`src/rtl/spi_master.sv`:
```
// SPI master, mode 0 (sclk idles low, data sampled on sclk rise).
// One frame = lead-in, 8 data periods, one commit period, trail-out.
//
// state  | meaning
// IDLE   | cs_n high, waiting for start
// LEAD   | cs_n low, sclk low, mosi shows bit 7 for CLK_DIV cycles
// XFER   | 8 data sclk periods, shift out on mosi / sample miso on rise
// COMMIT | one extra sclk period, mosi low, miso ignored
// TRAIL  | sclk low for CLK_DIV cycles before releasing cs_n
module spi_master #(
  parameter int CLK_DIV = 4
) (
  input  logic       clk,
  input  logic       rst_n,
  input  logic       start,
  input  logic [7:0] tx_data,
  output logic       busy,
  output logic       done,
  output logic [7:0] rx_data,
  output logic       sclk,
  output logic       mosi,
  input  logic       miso,
  output logic       cs_n
);

  localparam logic [2:0] IDLE   = 3'd0;
  localparam logic [2:0] LEAD   = 3'd1;
  localparam logic [2:0] XFER   = 3'd2;
  localparam logic [2:0] COMMIT = 3'd3;
  localparam logic [2:0] TRAIL  = 3'd4;

  localparam logic [7:0] DIV_LAST = 8'(CLK_DIV - 1);

  logic [2:0] state;
  logic [7:0] div_cnt;
  logic [2:0] bit_cnt;
  logic [7:0] tx_sh;
  logic [7:0] rx_sh;
  logic       half_end;

  assign half_end = (div_cnt == DIV_LAST);
  // cs_n is the registered busy flag inverted, so it never glitches on state decode.
  assign cs_n = ~busy;

  // Frame sequencer: divider, state, serial shift registers and output flops.
  always_ff @(posedge clk or negedge rst_n) begin
    if (!rst_n) begin
      state   <= IDLE;
      div_cnt <= 8'd0;
      bit_cnt <= 3'd0;
      tx_sh   <= 8'd0;
      rx_sh   <= 8'd0;
      rx_data <= 8'd0;
      busy    <= 1'b0;
      done    <= 1'b0;
      sclk    <= 1'b0;
      mosi    <= 1'b0;
    end else begin
      done    <= 1'b0;
      div_cnt <= half_end ? 8'd0 : div_cnt + 8'd1;
      case (state)
        IDLE: begin
          div_cnt <= 8'd0;
          sclk    <= 1'b0;
          mosi    <= 1'b0;
          if (start) begin
            state   <= LEAD;
            busy    <= 1'b1;
            tx_sh   <= tx_data;
            mosi    <= tx_data[7];
            rx_sh   <= 8'd0;
            bit_cnt <= 3'd0;
          end
        end
        LEAD: begin
          if (half_end) begin
            // first rise: bit 7 is re-presented, bit 7 of miso captured
            state <= XFER;
            sclk  <= 1'b1;
            mosi  <= tx_sh[7];
            tx_sh <= tx_sh << 1;
            rx_sh <= {rx_sh[6:0], miso};
          end
        end
        XFER: begin
          if (half_end) begin
            if (sclk) begin
              sclk <= 1'b0;
            end else if (bit_cnt == 3'd7) begin
              state <= COMMIT;
              sclk  <= 1'b1;
              mosi  <= 1'b0;
            end else begin
              bit_cnt <= bit_cnt + 3'd1;
              sclk    <= 1'b1;
              mosi    <= tx_sh[7];
              tx_sh   <= tx_sh << 1;
              rx_sh   <= {rx_sh[6:0], miso};
            end
          end
        end
        COMMIT: begin
          if (half_end) begin
            if (sclk) sclk <= 1'b0;
            else      state <= TRAIL;
          end
        end
        TRAIL: begin
          if (half_end) begin
            state   <= IDLE;
            busy    <= 1'b0;
            done    <= 1'b1;
            rx_data <= rx_sh;
          end
        end
        default: begin
          state <= IDLE;
          busy  <= 1'b0;
          sclk  <= 1'b0;
          mosi  <= 1'b0;
        end
      endcase
    end
  end

endmodule

```
`config.mk`:
```
export PLATFORM = asap7
export DESIGN_NAME = spi_master
export DESIGN_NICKNAME = d
export VERILOG_FILES = /design/src/rtl/spi_master.sv
export SDC_FILE = /design/constraint.sdc
export NUM_CORES = 1
export LEC_CHECK = 0
export ABC_AREA = 1
export BUFFER_PORTS_ARGS = -buffer_cell BUFx2_ASAP7_75t_R
export CAP_MARGIN = 20
export CORE_MARGIN = 1.5
export CORE_UTILIZATION = 60
export CORNER = TC
export DETAILED_ROUTE_END_ITERATION = 7
export GPL_ROUTABILITY_DRIVEN = 1
export GPL_TIMING_DRIVEN = 0
export PLACE_DENSITY = 0.82
export SYNTH_ARGS = -nofsm -noshare
export SYNTH_HDL_FRONTEND = slang
export SYNTH_SLANG_ARGS = --single-unit
```
`constraint.sdc`:
```
# times in ps, capacitances in fF
create_clock -name clk -period 330 [get_ports clk]
set_clock_uncertainty 5 [all_clocks]
set_input_delay 49.5 -clock clk [delete_from_list [all_inputs] [get_ports clk]]
set_output_delay 49.5 -clock clk [all_outputs]
set_load 0.5 [all_outputs]
```
==> results of run 1 <==
## layer usage
metal  vias to the layer above  wire [µm]
M1                        1045          -
M2                        1433        248
M3                         119        330
M4                          16         59
M5                           0         14
M6                           0          0
M7                           -          0
## flip-flops by register name (all words and copies together) (netlist names), 3 cells and up
name / flops
div_cnt: 8
rx_data: 8
rx_sh: 8
bit_cnt: 3
state: 3
tx_sh: 8
## kinds of logic after synthesis
| family | count (synthesis) | share of synthesized area |
|---|---|---|
| and+or+nand+nor | 132 | 0.351 |
| buffers and inverters | 63 | 0.0875 |
| AOI/OAI and AO/OA | 57 | 0.157 |
| DFF | 42 | 0.400 |
| xor gates and xnor gates | 1 | 0.00403 |
| other | 1 | 0.00110 |
## through the flow
| step | hold slack (ps) | worst slack [ps] | util |
|---|---|---|---|
| 6_report | 6.52 | 8.88 | 0.744 |
| 3_5_place_dp | 63.4 | -6.72 | 0.710 |
| 3_3_place_gp | 61.7 | -3.77 | 0.710 |
| 2_1_floorplan | 23.3 | 17.8 | - |
| 4_1_cts | 5.26 | 2.26 | 0.726 |
| 5_1_grt | 2.00 | -0.870 | 0.744 |
## path summary, 6_finish.rpt
kind	startpoint	endpoint	slack [ps]
max reg2reg	div_cnt[4]$_DFF_PN0_	tx_sh[2]$_DFFE_PN0P_	9
min in group asynchronous	rst_n	tx_sh[4]$_DFFE_PN0P_	18
min reg2reg	bit_cnt[0]$_DFFE_PN0P_	bit_cnt[0]$_DFFE_PN0P_	59
max in group asynchronous	rst_n	div_cnt[2]$_DFF_PN0_	263
max	div_cnt[4]$_DFF_PN0_	tx_sh[2]$_DFFE_PN0P_	9
min	tx_data[7]	mosi$_DFFE_PN0P_	7
## critical path: cells and delay by family (launching register included)
kind / cells / cell delay (ps)
and+or+nand+nor: 4 / 87
DFF: 1 / 82
buffers and inverters: 3 / 80
AOI/OAI and AO/OA: 2 / 42
## layout make-up
cell class,instances,area (µm²),area share
multi-input combinational,190,20.4,0.431
sequential,42,15.9,0.337
timing repair buffer,39,3.06,0.0649
inverter,55,2.52,0.0534
tie,42,1.84,0.0389
tap,58,1.69,0.0358
buffer,8,0.977,0.0207
clock buffer,7,0.744,0.0158
clock inverter,1,0.0875,0.00185
## cells in the final DEF (no fill, tap or decap), drive strengths merged
cell type  count
AND2          15
AND3           7
AND4           1
AO21          13
AOI21          4
AOI22          1
BUF           54
DFFASRHQN     42
INV           56
NAND2         57
NAND3         20
NOR2          27
OA21           4
OAI21         35
OR2            2
OR3            3
TIEHI         42
XOR2           1
## repair_timing
action,in CTS,in global routing
gates resized for setup,0,1
setup buffers,2,13
pin swaps,0,2
setup endpoints to repair,10,13
## power groups by stage
stage | registers [mW] | logic [mW] | clock network [mW]
after floorplan | 0.205 | 0.514 | 0
after global placement | 0.208 | 0.570 | 0
after detailed placement | 0.209 | 0.575 | 0
after CTS | 0.200 | 0.586 | 0.0924
after global routing | 0.201 | 0.647 | 0.0975
final | 0.198 | 0.618 | 0.0910
==> summary.txt, run 1 <==
========================================================================================================
Relative contribution of combinational cells to total power                                        0.681
Switching power total                                                                           0.469 mW
Clock group share of total power                                                                   0.100
Count of hold-fix buffers inserted at cts                                                              0
Placed Instances                                                                                     419
Worst relative slew slack                                                                          0.410
Die boundary height                                                                              11.1 µm
Starting DRT DRC Count                                                                                88
Via count of the first global-routing pass                                                          2432
Total iterations of the first detailed-routing run                                                     4
Worst-path cell chain                                                                       AND2x2 -> NAND2x1 -> NOR2x2 -> AO21x1 -> BUFx3 -> INVx4 -> BUFx6f -> OAI21x1 -> NAND2x2
Half-perimeter wire length after detailed placement                                               478 µm
Synth top area cells                                                                        DFFASRHQNx1_ASAP7_75t_R (40%), OAI21x1_ASAP7_75t_R (10%), NAND2x1_ASAP7_75t_R (9.7%)
Total Negative Setup Slacks                                                                         0 ps
FP Rows                                                                                               29
Count of pins on the block boundary                                                                   25
Worst Path Arrival                                                                                354 ps
Status                                                                                      finished clean
Global-route M2 utilization                                                                        0.154
Fraction of M3 tracks used by global routing                                                       0.135
Wire length per cell after detailed routing                                                      1.48 µm
Global routing usage on M4                                                                        0.0214
Number of antenna-violating nets in the routed design                                                  0
#FFs+latches synth                                                                                    42
Drt drc                                                                                                0
Dpl cell area                                                                                   45.0 µm²
Insertion delay of the later-clocked pin in the worst-skew pair                                    56 ps
Clock tree buffer depth                                                                                2
Dominant register cell in the synthesized netlist                                           DFFASRHQNx1_ASAP7_75t_R
Required time at the endpoint of the critical path                                                363 ps
Area of the mapped netlist                                                                      39.8 µm²
Number of standard cells in the final layout excluding fillers                                       442
DR vias/cell                                                                                        5.91
Initial Util                                                                                       0.628
Die width                                                                                        11.1 µm
Pins over their slew limit                                                                             0
Power share of the sequential group                                                                0.219
Routability congestion estimate from global placement                                              0.534
Post-route cell area                                                                            47.2 µm²
Crit-path slowest cell                                                                      DFFASRHQNx1_ASAP7_75t_R
Power per unit of standard cell area                                                        19200 mW/mm²
FMAX                                                                                            3110 MHz
Slowest Stage Delay on Critical Path                                                               82 ps
Fraction of synthesis flops using an asynchronous set or reset pin                                  1.00
Avg Inst Size Synth                                                                            0.134 µm²
Sum of routed wire length over all layers                                                         653 µm
Number of port buffers                                                                                24
Final Setup Violations                                                                                 0
Minimum period implied by the final worst setup slack                                             321 ps
Final net count                                                                                      395
Clock tree from TritonCTS                                                                           done
Number of distinct library cells after synthesis                                                      26
Clock H-tree levels                                                                                    2
Most frequent cells after synthesis                                                         INVx1_ASAP7_75t_R (51), NAND2x1_ASAP7_75t_R (44), DFFASRHQNx1_ASAP7_75t_R (42)
Hold Path Cell Cnt                                                                                     3
Layout overhead on the synthesized area                                                            18.6%
Yosys top cell by area                                                                      DFFASRHQNx1_ASAP7_75t_R
Master cell of the clock root buffer                                                        BUFx2_ASAP7_75t_R
Global router's overall resource usage                                                            0.0671
Cell internal pwr                                                                               0.437 mW
Share of Yosys cell area claimed by the top area cell type                                         0.400
Crit path capture type                                                                              flop
Number of clock sinks                                                                                 42
Die footprint                                                                                    124 µm²
Worst-case reg-to-reg path depth                                                                       9
Largest net degree at the start of global routing                                                     43
GRT busiest layer                                                                                     M2
Peak supply drop                                                                               0.00534 V
Highest fanout seen on the critical path                                                              10
Critical path class                                                                         flop to flop
Total via count in the routed design                                                                2613
Share of the clock period used by the worst path after layout                                      0.973
Final-layout fill cell count                                                                         346
Cells after Synth                                                                                    296
Total congestion overflow after global routing                                                         0
Count of endpoints failing hold in the final timing report                                             0
Max-cap violations                                                                                     0
Worst min-delay path category                                                               input port to flop
Transition time of the tightest slew-check pin                                                    189 ps
Global-route wire length before repair                                                           1.10 mm
Switching Share                                                                                    0.518
Layout cell share with drive strength beyond 1                                                     0.253
Most repeated cell in the gate-level netlist after synthesis                                INVx1_ASAP7_75t_R
Diode count                                                                                            0
Post-CTS clock slew at the launch and capture registers of the worst setup and hold paths          41 ps
Area of the core                                                                                63.4 µm²
Total design power                                                                              0.907 mW
Nature of the critical path startpoint                                                              flop
Sequential element share of the synthesized area                                                   0.400
CTS Buf Count                                                                                          5
Standby leakage power                                                                            32.9 nW
Total number of yosys warnings                                                                         1
========================================================================================================
Power figures use the tool's default switching activity.
==> run 2, diff against run 1 <==
==> config.mk (replaced) <==
export PLATFORM = asap7
export DESIGN_NAME = spi_master
export DESIGN_NICKNAME = d
export VERILOG_FILES = /design/src/rtl/spi_master.sv
export SDC_FILE = /design/constraint.sdc
export NUM_CORES = 1
export LEC_CHECK = 0
export BUFFER_PORTS_ARGS = -buffer_cell BUFx2_ASAP7_75t_R
export CAP_MARGIN = 20
export CORE_MARGIN = 1.5
export CORE_UTILIZATION = 59
export CORNER = TC
export DETAILED_ROUTE_END_ITERATION = 7
export GPL_ROUTABILITY_DRIVEN = 1
export GPL_TIMING_DRIVEN = 0
export PLACE_DENSITY = 0.81
export SYNTH_ARGS = -nofsm -noshare
export SYNTH_HDL_FRONTEND = slang
export SYNTH_SLANG_ARGS = --single-unit
==> run 2 against run 1 <==
Net effect:
- clock-buffer cell count down 2
- maximum frequency grew 0.46%
- total power shrank 10%
- cell area decreased by 19%
- setup slack gained 1.5 ps
- global-route usage is 0.61 points lower
- largest cell class is now flip-flops and latches
- first-iteration DRC count fell by 40%
==> summary.txt, run 2 <==
========================================================================================================
Critical path class                                                                         flop to flop
Setup WS pre-CTS                                                                                 14.0 ps
Count of cells resized by post-cts repair                                                              0
Starting DRT DRC Count                                                                                53
Via count of the first global-routing pass                                                          1979
Worst Path Arrival                                                                                353 ps
Share of Yosys cell area claimed by the top area cell type                                         0.492
Number of clock sinks                                                                                 42
Post-CTS clock slew at the launch and capture registers of the worst setup and hold paths          45 ps
Fraction of synthesis flops using an asynchronous set or reset pin                                  1.00
Count of endpoints failing hold in the final timing report                                             0
Half-perimeter wire length after detailed placement                                               401 µm
Diode count                                                                                            0
Minimum period implied by the final worst setup slack                                             320 ps
Core utilization of the finished layout                                                            0.746
Number of port buffers                                                                                24
Status                                                                                      finished clean
Drt drc                                                                                                0
Clock tree buffer depth                                                                                2
Sum of routed wire length over all layers                                                         542 µm
Share of the clock period used by the worst path after layout                                      0.969
Routability congestion estimate from global placement                                              0.534
Most frequent cells after synthesis                                                         DFFASRHQNx1_ASAP7_75t_R (42), NAND2x1_ASAP7_75t_R (28), INVx1_ASAP7_75t_R (22)
Avg Inst Size Synth                                                                            0.152 µm²
Final Setup Violations                                                                                 0
RSZ-0062 raised after global routing                                                                  no
Number of distinct library cells after synthesis                                                      33
DR vias/cell                                                                                        6.56
Total congestion overflow after global routing                                                         0
Synth top area cells                                                                        DFFASRHQNx1_ASAP7_75t_R (49%), NAND2x1_ASAP7_75t_R (7.6%), OA211x2_ASAP7_75t_R (5.8%)
Total via count in the routed design                                                                2230
Transition time of the tightest slew-check pin                                                    181 ps
Total Negative Setup Slacks                                                                         0 ps
Cells after Synth                                                                                    213
Sequential element share of the synthesized area                                                   0.492
Area of the mapped netlist                                                                      32.4 µm²
Global-route wire length before repair                                                            888 µm
Crit path capture type                                                                              flop
Wire length per cell after detailed routing                                                      1.59 µm
Largest net degree at the start of global routing                                                     43
Layout overhead on the synthesized area                                                            18.8%
Insertion delay of the later-clocked pin in the worst-skew pair                                    58 ps
Min setup slack post-route                                                                       10.3 ps
Final net count                                                                                      299
FMAX                                                                                            3130 MHz
Nature of the critical path startpoint                                                              flop
Die footprint                                                                                    108 µm²
Initial Util                                                                                       0.628
Layout cell share with drive strength beyond 1                                                     0.323
Master cell of the clock root buffer                                                        BUFx2_ASAP7_75t_R
Peak supply drop                                                                               0.00648 V
Area of the core                                                                                51.6 µm²
CTS Buf Count                                                                                          5
Pins over their slew limit                                                                             0
Clock tree from TritonCTS                                                                           done
Global router's overall resource usage                                                            0.0610
Highest fanout seen on the critical path                                                              10
Standby leakage power                                                                            25.8 nW
Dominant register cell in the synthesized netlist                                           DFFASRHQNx1_ASAP7_75t_R
Most repeated cell in the gate-level netlist after synthesis                                DFFASRHQNx1_ASAP7_75t_R
FP Rows                                                                                               26
Die width                                                                                        10.4 µm
Count of pins on the block boundary                                                                   25
Total number of yosys warnings                                                                         1
Die boundary height                                                                              10.4 µm
#FFs+latches synth                                                                                    42
Count of hold-fix buffers inserted at cts                                                              0
Required time at the endpoint of the critical path                                                363 ps
Number of antenna-violating nets in the routed design                                                  0
Max-cap violations                                                                                     0
Yosys top cell by area                                                                      DFFASRHQNx1_ASAP7_75t_R
Worst min-delay path category                                                               input port to flop
Total iterations of the first detailed-routing run                                                     3
Power per unit of standard cell area                                                        21100 mW/mm²
Clock H-tree levels                                                                                    2
Worst relative slew slack                                                                          0.433
Highest-count cells in the layout ignoring fill and taps                                    DFFASRHQNx1_ASAP7_75t_R (42), TIEHIx1_ASAP7_75t_R (42), BUFx2_ASAP7_75t_R (35)
========================================================================================================
## run 2: changes by cell type after synthesis, sizes merged, moves of 16 or more
cell and delta:
INV -32, NAND2 -28, NAND3 -19, NOR2 -21, OA211 +16, OAI21 -33
## run 2: critical path: stages (launching register included)
cell and delay, ps:
DFFASRHQNx1_ASAP7_75t_R 83, OR3x1_ASAP7_75t_R 42, OR3x1_ASAP7_75t_R 30, OA211x2_ASAP7_75t_R 39
BUFx6f_ASAP7_75t_R 24, BUFx12f_ASAP7_75t_R 22, OA211x2_ASAP7_75t_R 39, AOI21x1_ASAP7_75t_R 13
## run 2: kinds of logic (layout without fill, tap and decap cells)
| family | after synthesis | after routing | share of synthesized area |
|---|---|---|---|
| xor gates and xnor gates | 3 | 3 | 0.0149 |
| other | 1 | 42 | 0.00135 |
| buffers and inverters | 33 | 67 | 0.0649 |
| DFF | 42 | 42 | 0.492 |
| and+or+nand+nor | 75 | 75 | 0.219 |
| AOI/OAI and AO/OA | 59 | 59 | 0.208 |
## run 2: final timing paths
path / from / end / slack [ps] / depth (start not counted)
worst max-delay path: bit_cnt[0]$_DFFE_PN0P_ / rx_sh[7]$_DFFE_PN0P_ / 10 / 7
worst min-delay path: tx_data[0] / tx_sh[0]$_DFFE_PN0P_ / 11 / 3
worst max register to register: bit_cnt[0]$_DFFE_PN0P_ / rx_sh[7]$_DFFE_PN0P_ / 10 / 7
worst min register to register: tx_sh[5]$_DFFE_PN0P_ / tx_sh[5]$_DFFE_PN0P_ / 49 / 1
max in group asynchronous: rst_n / rx_data[0]$_DFFE_PN0P_ / 264 / 1
min in group asynchronous: rst_n / state[1]$_DFFE_PN0P_ / 12 / 1
## run 2: per-layer routing
| layer | track usage | wire length, µm |
|---|---|---|
| M2 | 0.141 | 205 |
| M3 | 0.118 | 261 |
| M4 | 0.0209 | 56 |
| M5 | 0.0182 | 19 |
| M6 | 0 | 0 |
| M7 | 0 | 0 |
## run 2: power by group
| group | internal (mW) | leakage, nW | switching (mW) | total (mW) |
|---|---|---|---|---|
| Sequential | 0.221 | 6.86 | 0.0556 | 0.276 |
| Combinational | 0.228 | 18.3 | 0.231 | 0.459 |
| Clock | 0.0209 | 0.688 | 0.0558 | 0.0768 |
| Total | 0.470 | 25.8 | 0.343 | 0.812 |
## run 2: layout make-up
cell class,count,area [µm²]
tap,52,1.52
inverter,23,1.02
multi-input combinational,137,14.3
buffer,10,1.08
timing repair buffer,26,1.92
sequential,42,15.9
tie,42,1.84
fill,286,13.1
clock inverter,3,0.496
clock buffer,5,0.365
## run 2: per-stage QoR
step | total power [mW] | instances | instance area [µm²] | hold WS, ps
floorplan | 0.672 | 254 | 34.1 | 23.3
global placement | 0.733 | 330 | 37.4 | 50.7
detailed placement | 0.738 | 330 | 37.4 | 51.3
CTS | 0.810 | 338 | 38.3 | 11.2
global route | 0.844 | 340 | 38.4 | 8.84
finish | 0.812 | 340 | 38.4 | 11.0
## run 2: timing repair
action | 4_1_cts | 5_1_grt
hold endpoints to repair | 0 | 0
setup endpoints to repair | 0 | 3
setup buffers | 0 | 2
